`config.mk`:
```
export PLATFORM = ihp-sg13g2
export DESIGN_NAME = tone_sequencer_flat
export DESIGN_NICKNAME = d
export VERILOG_FILES = /design/src/rtl/tone_seq_pkg.sv /design/src/rtl/tone_seq_if.sv /design/src/rtl/tone_seq_ram.sv /design/src/rtl/tone_sequencer.sv /design/src/flat_wrapper.sv
export SDC_FILE = /design/constraint.sdc
export NUM_CORES = 1
export LEC_CHECK = 0
export ABC_CLOCK_PERIOD_IN_PS = 1900
export BUFFER_PORTS_ARGS = -buffer_cell sg13g2_buf_2
export CORE_MARGIN = 17
export CORE_UTILIZATION = 30
export CTS_CLUSTER_DIAMETER = 100
export CTS_CLUSTER_SIZE = 5
export DETAILED_ROUTE_END_ITERATION = 10
export SLEW_MARGIN = 20
export SYNTH_ARGS = -nofsm -noshare
export SYNTH_HDL_FRONTEND = slang
export SYNTH_HIERARCHICAL = 1
export SYNTH_SLANG_ARGS = --single-unit
```
`constraint.sdc`:
```
create_clock -name clk -period 1.9 [get_ports clk]
set_input_delay 0.095 -clock clk [delete_from_list [all_inputs] [get_ports clk]]
set_output_delay 0.095 -clock clk [all_outputs]
set_load 0.1 [all_outputs]
```
`src/rtl/tone_seq_pkg.sv`:
```
// tone_seq_pkg: shared state encoding and field widths for the tone sequencer.
package tone_seq_pkg;
    typedef enum logic [1:0] {IDLE, LOAD, PLAY, GAP} state_t;
    localparam int BEATS_W = 4;
    localparam int CNT_W = 24;
    localparam logic [BEATS_W-1:0] END_MARK = '0;
endpackage

```
`src/rtl/tone_seq_if.sv`:
```
// tone_seq_if: control, table-write and playback signals of the tone sequencer.
interface tone_seq_if #(parameter int WIDTH = 16, parameter int NOTES = 16);
    import tone_seq_pkg::*;
    localparam int AW = $clog2(NOTES);
    logic lrclk;
    logic start;
    logic stop;
    logic loop;
    logic wr_en;
    logic [AW-1:0] wr_addr;
    logic [WIDTH-1:0] wr_period;
    logic [BEATS_W-1:0] wr_beats;
    logic [WIDTH-1:0] period;
    logic gate;
    logic busy;
    logic [AW-1:0] step;
    logic done;
    modport master (
        output lrclk, start, stop, loop, wr_en, wr_addr, wr_period, wr_beats,
        input period, gate, busy, step, done
    );
    modport slave (
        input lrclk, start, stop, loop, wr_en, wr_addr, wr_period, wr_beats,
        output period, gate, busy, step, done
    );
endinterface

```
`src/rtl/tone_seq_ram.sv`:
```
// tone_seq_ram: note table, one write port and one read port with one-cycle latency.
module tone_seq_ram
    import tone_seq_pkg::*;
#(
    parameter int WIDTH = 16,
    parameter int NOTES = 16
) (
    input  logic                          clk,
    input  logic                          we,
    input  logic [$clog2(NOTES)-1:0]      wa,
    input  logic [WIDTH+BEATS_W-1:0]      wd,
    input  logic [$clog2(NOTES)-1:0]      ra,
    output logic [WIDTH+BEATS_W-1:0]      rd
);
    logic [WIDTH+BEATS_W-1:0] mem [NOTES];

    // Read returns the pre-write contents when both ports hit the same address.
    always_ff @(posedge clk) begin
        if (we) mem[wa] <= wd;
        rd <= mem[ra];
    end
endmodule

```
`src/rtl/tone_sequencer.sv`:
```
// tone_sequencer: steps through a note table, driving period/gate timed by lrclk sample ticks.
module tone_sequencer
    import tone_seq_pkg::*;
#(
    parameter int WIDTH          = 16,
    parameter int NOTES          = 16,
    parameter int TICKS_PER_BEAT = 4800,
    parameter int GAP_TICKS      = 480
) (
    input logic       clk,
    input logic       reset,
    tone_seq_if.slave bus
);
    localparam int AW = $clog2(NOTES);

    if (NOTES < 2 || (NOTES & (NOTES - 1)) != 0) begin : g_chk_notes
        $error("NOTES must be a power of two");
    end
    if (GAP_TICKS >= TICKS_PER_BEAT) begin : g_chk_gap
        $error("GAP_TICKS must be less than TICKS_PER_BEAT");
    end
    if (((1 << BEATS_W) - 1) * TICKS_PER_BEAT >= (1 << CNT_W)) begin : g_chk_cnt
        $error("max beats * TICKS_PER_BEAT overflows the tick counter");
    end

    state_t state, state_n;
    logic [AW-1:0] step, step_n;
    logic [CNT_W-1:0] cnt, cnt_n, load_cnt;
    logic [WIDTH-1:0] period, period_n, rd_period;
    logic [BEATS_W-1:0] rd_beats;
    logic [WIDTH+BEATS_W-1:0] rd_word;
    logic gate, gate_n, done, done_n, lrclk_d, tick, busy, last_tick;

    // Read address is the next step so the entry is ready during the single LOAD cycle.
    tone_seq_ram #(.WIDTH(WIDTH), .NOTES(NOTES)) u_ram (
        .clk (clk),
        .we  (bus.wr_en),
        .wa  (bus.wr_addr),
        .wd  ({bus.wr_period, bus.wr_beats}),
        .ra  (step_n),
        .rd  (rd_word)
    );

    assign rd_period = rd_word[WIDTH+BEATS_W-1:BEATS_W];
    assign rd_beats  = rd_word[BEATS_W-1:0];
    assign busy      = state != IDLE;
    assign tick      = bus.lrclk & ~lrclk_d;
    assign last_tick = tick && cnt == CNT_W'(1);
    assign load_cnt  = CNT_W'(rd_beats) * CNT_W'(TICKS_PER_BEAT) - CNT_W'(GAP_TICKS);

    always_ff @(posedge clk) begin
        if (reset) begin
            state   <= IDLE;
            step    <= '0;
            cnt     <= '0;
            period  <= '0;
            gate    <= 1'b0;
            done    <= 1'b0;
            lrclk_d <= 1'b0;
        end else begin
            state   <= state_n;
            step    <= step_n;
            cnt     <= cnt_n;
            period  <= period_n;
            gate    <= gate_n;
            done    <= done_n;
            lrclk_d <= bus.lrclk;
        end
    end

    always_comb begin
        state_n  = state;
        step_n   = step;
        cnt_n    = cnt;
        period_n = period;
        gate_n   = gate;
        done_n   = 1'b0;
        if (busy && bus.stop) begin
            state_n = IDLE;
            gate_n  = 1'b0;
            done_n  = 1'b1;
        end else begin
            case (state)
                IDLE: if (bus.start && !bus.stop) begin
                    state_n = LOAD;
                    step_n  = '0;
                end
                LOAD: if (rd_beats == END_MARK) begin
                    // A marker at index 0 always ends playback so an empty table cannot spin.
                    if (bus.loop && step != '0) step_n = '0;
                    else begin
                        state_n = IDLE;
                        done_n  = 1'b1;
                        gate_n  = 1'b0;
                    end
                end else begin
                    state_n  = PLAY;
                    period_n = rd_period;
                    gate_n   = rd_period != '0;
                    cnt_n    = load_cnt;
                end
                PLAY: if (tick) begin
                    cnt_n = cnt - 1'b1;
                    if (last_tick) begin
                        state_n = GAP;
                        gate_n  = 1'b0;
                        cnt_n   = CNT_W'(GAP_TICKS);
                    end
                end
                GAP: if (tick) begin
                    cnt_n = cnt - 1'b1;
                    if (last_tick) begin
                        if (step == AW'(NOTES - 1) && !bus.loop) begin
                            state_n = IDLE;
                            done_n  = 1'b1;
                        end else begin
                            state_n = LOAD;
                            step_n  = step + 1'b1;
                        end
                    end
                end
                default: state_n = IDLE;
            endcase
        end
    end

    assign bus.period = period;
    assign bus.gate   = gate;
    assign bus.busy   = busy;
    assign bus.step   = step;
    assign bus.done   = done;
endmodule
```
`src/flat_wrapper.sv`:
```
// flat-port wrapper written by rule: the top's interface ports become plain ports
module tone_sequencer_flat import tone_seq_pkg::*;
#(
    parameter int WIDTH          = 16,
    parameter int NOTES          = 16,
    parameter int TICKS_PER_BEAT = 4800,
    parameter int GAP_TICKS      = 480
)
  (clk, reset, bus_lrclk, bus_start, bus_stop, bus_loop, bus_wr_en, bus_wr_addr, bus_wr_period, bus_wr_beats, bus_period, bus_gate, bus_busy, bus_step, bus_done);
  tone_seq_if #(.WIDTH(WIDTH), .NOTES(NOTES)) bus_i ();
  input logic clk;
  input logic reset;
  input wire logic [$bits(bus_i.lrclk)-1:0] bus_lrclk;
  input wire logic [$bits(bus_i.start)-1:0] bus_start;
  input wire logic [$bits(bus_i.stop)-1:0] bus_stop;
  input wire logic [$bits(bus_i.loop)-1:0] bus_loop;
  input wire logic [$bits(bus_i.wr_en)-1:0] bus_wr_en;
  input wire logic [$bits(bus_i.wr_addr)-1:0] bus_wr_addr;
  input wire logic [$bits(bus_i.wr_period)-1:0] bus_wr_period;
  input wire logic [$bits(bus_i.wr_beats)-1:0] bus_wr_beats;
  output wire logic [$bits(bus_i.period)-1:0] bus_period;
  output wire logic [$bits(bus_i.gate)-1:0] bus_gate;
  output wire logic [$bits(bus_i.busy)-1:0] bus_busy;
  output wire logic [$bits(bus_i.step)-1:0] bus_step;
  output wire logic [$bits(bus_i.done)-1:0] bus_done;
  assign bus_i.lrclk = bus_lrclk;
  assign bus_i.start = bus_start;
  assign bus_i.stop = bus_stop;
  assign bus_i.loop = bus_loop;
  assign bus_i.wr_en = bus_wr_en;
  assign bus_i.wr_addr = bus_wr_addr;
  assign bus_i.wr_period = bus_wr_period;
  assign bus_i.wr_beats = bus_wr_beats;
  assign bus_period = bus_i.period;
  assign bus_gate = bus_i.gate;
  assign bus_busy = bus_i.busy;
  assign bus_step = bus_i.step;
  assign bus_done = bus_i.done;
  tone_sequencer #(.WIDTH(WIDTH), .NOTES(NOTES), .TICKS_PER_BEAT(TICKS_PER_BEAT), .GAP_TICKS(GAP_TICKS)) u_core (.clk(clk), .reset(reset), .bus(bus_i));
endmodule
```
==> results of run 1 <==
-- critical path, cell delays in order, from the launching register on --
cell and delay (ns):
dfrbpq_2 0.18, nor4_2 0.15, nand4_1 0.21, buf_1 0.13, nor3_2 0.17, mux2_1 0.22
nand2_2 0.05, buf_8 0.11, buf_16 0.09, buf_1 0.12, mux4_1 0.26, a22oi_1 0.09
nand2_1 0.06
-- cells in the final DEF (no fill, tap or decap), types with 8 or more instances in the layout --
master and count:
a21o_1 9, tiehi 389, nor3_1 16, nor4_1 11
nand4_1 12, buf_2 85, a221oi_1 15, nand3_1 20
and2_1 8, buf_4 9, buf_16 108, dlygate4sd3_1 22
a21oi_1 50, dfrbpq_1 383, o21ai_1 26, nor2b_1 11
buf_8 27, inv_1 19, mux4_1 80, nand2_1 81
buf_1 171, a22oi_1 45, nand2b_1 9, nor3_2 9
mux2_2 20, mux2_1 308, nand3b_1 9, nor2_1 34
-- cell type report --
type                    count  area (um^2)
fillers                  6528        68400
flip-flops and latches    389        19100
multi-input cells         810        13000
clock buffers             101         4450
repair buffers            321         3590
tie cells                 389         2820
inverters                  18         98.0
clock inverters             2         12.7
-- power groups by stage --
stage	Sequential (mW)	Combinational (mW)	Clock, mW
4_1_cts	13.9	2.12	10.5
3_5_place_dp	14.0	2.05	0
2_1_floorplan	13.7	1.72	0
5_1_grt	14.0	2.34	10.9
6_report	13.9	2.14	10.4
3_3_place_gp	13.9	2.00	0
-- metrics by stage --
| stage | setup slack (ns) | instance area, um^2 | util |
|---|---|---|---|
| 2_1_floorplan | 0.0317 | 36600 | - |
| 3_3_place_gp | -0.144 | 37700 | 0.338 |
| 3_5_place_dp | -0.133 | 37700 | 0.338 |
| 4_1_cts | 0.00153 | 42700 | 0.383 |
| 5_1_grt | -0.217 | 43000 | 0.386 |
| 6_report | -0.0732 | 43000 | 0.386 |
-- sequential cells by signal (all words and copies together), names as in the netlist --
| signal | cells |
|---|---|
| u_core/u_ram/mem | 320 |
| u_core/cnt | 24 |
| u_core/u_ram/rd | 20 |
| u_core/bus.period | 16 |
| u_core/bus.step | 4 |
| u_core/state | 2 |
| u_core/bus.done | 1 |
| u_core/bus.gate | 1 |
| u_core/lrclk_d | 1 |
-- metal layers --
layer / track usage / up-vias
Metal1: - / 6346
Metal2: 0.148 / 5740
Metal5: 0 / -
Metal3: 0.107 / 212
Metal4: 0.000123 / 4
-- cells by family after synthesis --
logic type      after synthesis
mux                         408
xor+xnor                      3
other cells                   2
buf+inv                     157
compound gates              146
flops                       389
simple gates                253
-- what timing repair did --
item	CTS	global route
setup endpoints to repair	19	21
hold buffers	22	0
gates resized for setup	16	30
gates cloned	0	0
pin swaps	10	27
hold endpoints to repair	50	0
setup buffers	15	15
-- final timing paths --
| check | cells past startpoint | end | from |
|---|---|---|---|
| max reg2reg | 12 | u_core/u_ram/rd[2] | u_core/cnt[19] |
| min reg2reg | 2 | u_core/bus.period[0] | u_core/bus.period[0] |
| max | 12 | u_core/u_ram/rd[2] | u_core/cnt[19] |
| min | 5 | u_core/bus.done | bus_loop |
==> results.cfg, run 1 <==
[cts]
cts_htree_levels = 4
cts_made_buffers = 96
clkTransAtPathRegs_ns = 0.02
cts.sinks = 389
worstSkewPairLatency_ns = 0.33
clockBufferDepth = 3
cts_root_buffer = buf_16
cts_tree = done

[synthesis]
synthCells = 1358
synth_compound_area_frac = 0.0450
synth.ff_latch_count = 389
synth_area_leaders = dfrbpq_1, mux2_1, mux4_1
netlist-cell-type-count = 36
synth.avg_cell_area_um2 = 24.8
synth_top_area_share = 0.565
synth_top_area_cell = dfrbpq_1
synth_flop_cell = dfrbpq_1
synthesis.area_um2 = 33700
seq_area_frac_synth = 0.565
ys_warn_count = 5
synth_comb_area_leader = multiplexers
synthTopCellsByCount = dfrbpq_1, mux2_1, nand2_1
yosys.cell_count.top_type = dfrbpq_1
synth_xor_area_frac = 0.00129
yosys.area_share.simple = 0.0684
synthMuxAreaShare = 0.268

[route]
wirelength_mm = 65.8
drt_iter0_markers = 658
top_layer = Metal5
ant_nets = 0
drc_errors = 0
firstDrtPassIters = 5
metal3_length_mm = 30.6
wire_per_inst_um = 32.4
route.metal4.wl_mm = 1.18
dr_total_vias = 12300
wl_metal2_mm = 33.9
via_per_inst = 6.06

[die]
core_um2 = 111000
die_width_um = 369
die_h_um = 369
die_area_um2 = 136000
start_util = 0.303
n_tap_cell = 0
boundaryPins = 54
row_count = 88

[min_path]
hold_path.class = primary input to flop

[global_routing]
grt_pass1_wl_mm = 99.1
gr-total-overflow = 0
grt_use_total = 0.0628
grt_max_degree = 17
antenna_found_initial = 0
first_global_vias = 13200

[timing]
timing.final.crit_share = 1.04
layout_setup_ws_ns = -0.0732
max_freq_mhz = 507
tightestPinTransition_ns = 0.582
final-setup-viol-count = 19
slew_violations = 0
hold_ws_ns = 0.159
rsz0062_at_grt = true
slew_headroom = 0.768
drv_fanout = 1
min_period_ns = 1.97
finalSetupTns_ns = -0.625
hold_viol_final = 0
fin_skew_ns = 0.0149

[critical_path]
r2r_slack_ns = -0.07
path_max_fanout = 8
crit_required_ns = 2.10
critPathCaptureType = flop
start_kind = flop
worstSetupPathType = flop to flop
crit_arrival_ns = 2.18

[pwr]
p_switching_mw = 4.45
p_leak_nw = 4630
comb_power_share = 0.081
peakVddDrop_mv = 13.2
power_mw = 26.5
intPower_mw = 22.0
power.share.switching = 0.168
sequentialPowerShare = 0.524
pwr-share-clk = 0.395
powerDensity_nw_per_um2 = 615

[placement]
io_buffers = 53
place_hpwl_mm = 48.1
place_inst = 1879
gp_congestion = 0.451

[layout]
area_delta_synth_final_pct = 27.5
drive_gt1_frac = 0.140
n_antenna_cell = 0
layout.nets = 2056
layout.cells.non_filler = 2030

[outcome]
outcome = finished, violations left
violations = max-fanout violations, negative setup slack

[job]
drv_cap = 0
(Power assumes the default switching activity.)
==> run 2: changes to the inputs <==
MAX_ROUTING_LAYER = Metal4   (was default)
==> run 2 against run 1 <==
The flow still finishes with violations (max-fanout violations, negative setup slack); final area unchanged; routed wire length about the same; clock-buffer cell count unchanged; worst hold slack improved by 0.0025 ns; die area unchanged; critical path type unchanged; critical endpoint is now u_core/u_ram/rd[16].
==> results.cfg, run 2 (synthesis results as in run 1) <==
[global_routing]
grt_use_total = 0.0866
grt_max_degree = 17
first_global_vias = 13300
gr-total-overflow = 0
antenna_found_initial = 0
grt_pass1_wl_mm = 99.5

[layout]
layout.nets = 2056
final_common_cell = tiehi
fillers = 6530
area_delta_synth_final_pct = 27.5
largestRegisters = u_core/u_ram/mem x320, u_core/cnt x24, u_core/u_ram/rd x20
drive_gt1_frac = 0.140
largest_register_ffs = 320
largest_register = u_core/u_ram/mem
n_antenna_cell = 0
final_area_um2 = 43000
ff_latch_area_um2 = 19100
layout_common_cells = tiehi, dfrbpq_1, mux2_1
multi_input_area_um2 = 13000

[placement]
dp_slack_ns = -0.133
dpl_cell_area_um2 = 37700
place_hpwl_mm = 48.1
io_buffers = 53
gp_congestion = 0.557

[critical_path]
cp_num_buf_inv = 5
critPathCaptureType = flop
worstSetupPathType = flop to flop
crit_family = simple AND/OR/NAND/NOR gates
path_max_fanout = 7
path_common_cell = buf_1
max_stage_delay_ns = 0.21
slowest_stage = nand4_1
start_kind = flop
crit_required_ns = 2.10
path_cells = nor4_2 > nand4_1 > buf_1 > or3_1 > a221oi_1 > buf_1 > nor2_2 > buf_8 > buf_16 > buf_1 > mux4_1 > a22oi_1 > nand2_1
crit_arrival_ns = 2.19

[route]
wl_metal2_mm = 34.0
wirelength_mm = 65.8
drc_errors = 0
drt_iter0_markers = 604
metal3_length_mm = 30.6
wire_per_inst_um = 32.4
firstDrtPassIters = 4
route.metal4.wl_mm = 1.24
dr_total_vias = 12300
ant_nets = 0
via_per_inst = 6.07

[timing]
rsz0062_at_grt = true
min_period_ns = 1.99
max_freq_mhz = 502
timing.final.crit_share = 1.05
fin_skew_ns = 0.0167
tightestPinTransition_ns = 0.590
final-setup-viol-count = 21
drv_fanout = 1
slew_violations = 0
slew_headroom = 0.765
layout_setup_ws_ns = -0.0909
hold_viol_final = 0

[die]
core_um2 = 111000
row_count = 88
boundaryPins = 54
n_tap_cell = 0
die_width_um = 369
die_h_um = 369
start_util = 0.303
die_area_um2 = 136000

[cts]
cts_tree = done
cts_root_buffer = buf_16
cts_made_buffers = 96
clkTransAtPathRegs_ns = 0.02
worstSkewPairLatency_ns = 0.33
cts_htree_levels = 4
cts.sinks = 389
clockBufferDepth = 3

[job]
drv_cap = 0

[pwr]
powerDensity_nw_per_um2 = 615
peakVddDrop_mv = 13.3
p_leak_nw = 4630
power_mw = 26.4

[outcome]
violations = max-fanout violations, negative setup slack
outcome = finished, violations left

[min_path]
hold_path.class = primary input to flop
[run 2: cell counts in the layout (fill, tap and decap cells not counted)]
Identical to the previous run, type by type.
[run 2: worst reg2reg max path, stage by stage, from the launching register on]
cell and delay [ns]:
dfrbpq_2 0.18, nor4_2 0.15, nand4_1 0.21, buf_1 0.13, or3_1 0.17, a221oi_1 0.19
buf_1 0.13, nor2_2 0.06, buf_8 0.12, buf_16 0.10, buf_1 0.09, mux4_1 0.13
a22oi_1 0.12, nand2_1 0.08
[run 2: per-stage QoR]
stage          cells   util  TNS (ns)  hold WS (ns)
4_1_cts         2018  0.383         0         0.105
3_5_place_dp    1879  0.338     -1.37         0.279
5_1_grt         2030  0.386     -3.77         0.115
3_3_place_gp    1879  0.338     -1.63         0.274
6_report        2030  0.386    -0.806         0.161
2_1_floorplan   1745      -         0         0.192
[run 2: layout make-up]
cell class              count  area share
clock buffers             101       0.103
clock inverters             2    0.000295
inverters                  18     0.00228
multi-input cells         810       0.302
flip-flops and latches    389       0.443
tie cells                 389      0.0656
repair buffers            321      0.0835
[run 2: path summary, 6_finish.rpt]
| kind | start | to | slack, ns | cells past startpoint |
|---|---|---|---|---|
| min reg2reg | u_core/u_ram/rd[17] | u_core/bus.period[13] | 0.29 | 2 |
| max reg2reg | u_core/cnt[19] | u_core/u_ram/rd[16] | -0.09 | 13 |
| max | u_core/cnt[19] | u_core/u_ram/rd[16] | -0.09 | 13 |
| min | bus_wr_addr[2] | u_core/u_ram/mem[2][9] | 0.16 | 3 |
[run 2: per-layer routing]
| layer | track usage | part of all wire | vias up |
|---|---|---|---|
| Metal2 | 0.148 | 0.52 | 5742 |
| Metal5 | - | 0 | - |
| Metal4 | 0.000308 | 0.019 | 0 |
| Metal1 | - | - | 6352 |
| Metal3 | 0.107 | 0.46 | 231 |
[run 2: what timing repair did]
action                                 CTS  global route
pin swaps                               10            27
setup buffers                           15            15
endpoints found under the hold margin   50             0
resized for setup                       16            30
setup endpoints to repair               19            21
hold buffers                            22             0
[run 2: report_power, final]
group / switching [mW] / internal [mW] / total [mW]
Combinational: 0.833 / 1.30 / 2.14
Sequential: 0.628 / 13.2 / 13.9
Clock: 2.99 / 7.45 / 10.4
==> run 3: changes to the inputs <==
ABC_AREA = 1   (was default)
SYNTH_HIERARCHICAL = default   (was 1)
==> run 3 against run 2 <==
The run ends with max-fanout violations unresolved; synthesized cell count rose by 76%; flip-flop and latch count did not move; clock-buffer cell count did not move; worst hold slack got worse by 0.012 ns; combinational power rose by 75%; die area rose by 9.0%; cell count rose by 52%; synthesized area rose by 10%.
==> results.cfg, run 3 <==
[outcome]
outcome = finished, violations left
violations = max-fanout violations

[min_path]
min_to = u_core.bus.done
hold_path.class = primary input to flop
min_from = bus_loop
hold_depth = 4

[critical_path]
critPathCaptureType = flop
start_kind = flop
crit_arrival_ns = 2.04
path_max_fanout = 8
max_stage_delay_ns = 0.21
r2r_cells = 20
r2r_slack_ns = 0.07
slowest_stage = dfrbpq_2
reg2reg_to = u_core.u_ram.rd[8]
crit_family = simple AND/OR/NAND/NOR gates
path_cells = nor2_2 > inv_1 > nor2_2 > inv_2 > nor2_2 > nor2_2 > a22oi_1 > nand2_2 > nand2_2 > nand2_2 > buf_8 > buf_16 > buf_16 > buf_16 > buf_1 > nand2b_2 > nand3_1 > nand3_1 > nand3_1 > nand2_2
r2r-start = u_core.u_ram.rd[1]
worstSetupPathType = flop to flop
crit_required_ns = 2.11
cp_num_buf_inv = 7

[synthesis]
netlist-cell-type-count = 32
synth.avg_cell_area_um2 = 15.5
synthCells = 2386
synthTopCellsByCount = dfrbpq_1, nand2_1, nand3_1
synth.ff_latch_count = 389
synth_top_area_share = 0.514
synth_area_leaders = dfrbpq_1, nand3_1, o21ai_1
synth_flop_cell = dfrbpq_1
synthesis.area_um2 = 37100
yosys.cell_count.top_type = dfrbpq_1
synth_top_area_cell = dfrbpq_1
ys_warn_count = 1
seq_area_frac_synth = 0.514

[layout]
final_area_um2 = 47200
largestRegisters = u_core.u_ram.mem x320, u_core.cnt x24, u_core.u_ram.rd x20
largest_register = u_core.u_ram.mem
ff_latch_area_um2 = 19100
area_delta_synth_final_pct = 27.2
post-route-util = 0.386
largest_register_ffs = 320
n_antenna_cell = 0
fillers = 7627
layout.cells.non_filler = 3094
layout.nets = 3120
layout_common_cells = tiehi, nand3_1, dfrbpq_1
multi_input_area_um2 = 14700
final_common_cell = tiehi
drive_gt1_frac = 0.158

[die]
die_area_um2 = 149000
die_width_um = 386
core_um2 = 122000
boundaryPins = 54
n_tap_cell = 0
row_count = 92
die_h_um = 386
start_util = 0.304

[placement]
place_inst = 2935
gp_congestion = 0.559
place_hpwl_mm = 59.2
dp_slack_ns = -0.275
dpl_cell_area_um2 = 41300
io_buffers = 53

[route]
firstDrtPassIters = 5
wirelength_mm = 79.4
drt_iter0_markers = 794
route.metal4.wl_mm = 1.67
wl_metal2_mm = 40.1
wire_per_inst_um = 25.7
drc_errors = 0
ant_nets = 0
via_per_inst = 5.61
dr_total_vias = 17400
metal3_length_mm = 37.6

[timing]
slew_violations = 0
max_freq_mhz = 547
layout_setup_ws_ns = 0.0734
hold_viol_final = 0
final-setup-viol-count = 0
hold_ws_ns = 0.149
fin_skew_ns = 0.00972
tightestPinTransition_ns = 0.416
rsz0062_at_grt = true
drv_fanout = 1
timing.final.crit_share = 0.961
finalSetupTns_ns = 0
min_period_ns = 1.83
slew_headroom = 0.834

[global_routing]
grt_max_degree = 17
grt_use_total = 0.0954
antenna_found_initial = 0
grt_pass1_wl_mm = 121
first_global_vias = 17900
gr-total-overflow = 0

[pwr]
p_leak_nw = 5010
powerDensity_nw_per_um2 = 596
peakVddDrop_mv = 12.0
power_mw = 28.1

[cts]
clockBufferDepth = 3
cts_tree = done
clkTransAtPathRegs_ns = 0.02
cts.sinks = 389
cts_made_buffers = 95
cts_htree_levels = 4
worstSkewPairLatency_ns = 0.33
cts_root_buffer = buf_16

[job]
drv_cap = 0
## run 3: changes by cell type in the layout (fill, tap and decap cells not counted), sizes merged, moves of 73 or more
cell / delta
nand2: +324
mux4: -80
nand2b: +137
o21ai: +292
inv: +169
buf: +111
nand3b: +73
nand3: +352
mux2: -328
nor2: +83
## run 3: timing repair
item | 4_1_cts | 5_1_grt
hold endpoints to repair | 29 | 0
cloned | 0 | 0
gates resized for setup | 12 | 104
pin swaps | 5 | 66
endpoints found under the setup margin | 20 | 20
setup buffers | 6 | 28
hold buffers | 23 | 0
## run 3: where the power goes
group / internal, mW / switching [mW]
sequential: 13.3 / 0.618
clock: 7.41 / 3.05
combinational: 1.61 / 2.13
total: 22.3 / 5.81
## run 3: worst max path at each step
stage                            start                   to  slack [ns]  cells past startpoint
floorplan           u_core.bus.step[1]  u_core.u_ram.rd[19]        0.06                     18
global placement        u_core.cnt[20]   u_core.u_ram.rd[6]        0.02                     16
detailed placement  u_core.u_ram.rd[1]  u_core.u_ram.rd[18]       -0.28                     17
CTS                      u_core.cnt[7]   u_core.u_ram.rd[8]        0.02                     20
global route             u_core.cnt[4]  u_core.u_ram.rd[15]       -0.10                     19
finish              u_core.u_ram.rd[1]   u_core.u_ram.rd[8]        0.07                     20
## run 3: tightest hold or removal path, cell delays in order
cell	delay [ns]
buf_2	0.06
nand2_1	0.08
a21oi_1	0.08
a21oi_1	0.12
## run 3: kinds of logic (layout without fill, tap and decap cells)
kind of cell	after synthesis	in the layout	synth area share
DFF	389	389	0.514
buffers and inverters	403	723	0.0915
AOI/OAI and AO/OA	435	435	0.108
other	1	389	0.000196
and+or+nand+nor	1156	1156	0.286
xor gates and xnor gates	2	2	0.000783
## run 3: metal layers
metal,track usage,up-vias,share of wire
Metal2,0.159,7869,0.51
Metal5,-,-,0
Metal4,0,0,0.021
Metal1,-,9198,-
Metal3,0.121,284,0.47
## run 3: area by class of cell
type	instances	area share
clock buffer	101	0.0939
clock inverter	1	0.000115
inverter	188	0.0223
multi-input combinational	1593	0.312
sequential	389	0.405
tie	389	0.0598
timing repair buffer	433	0.107
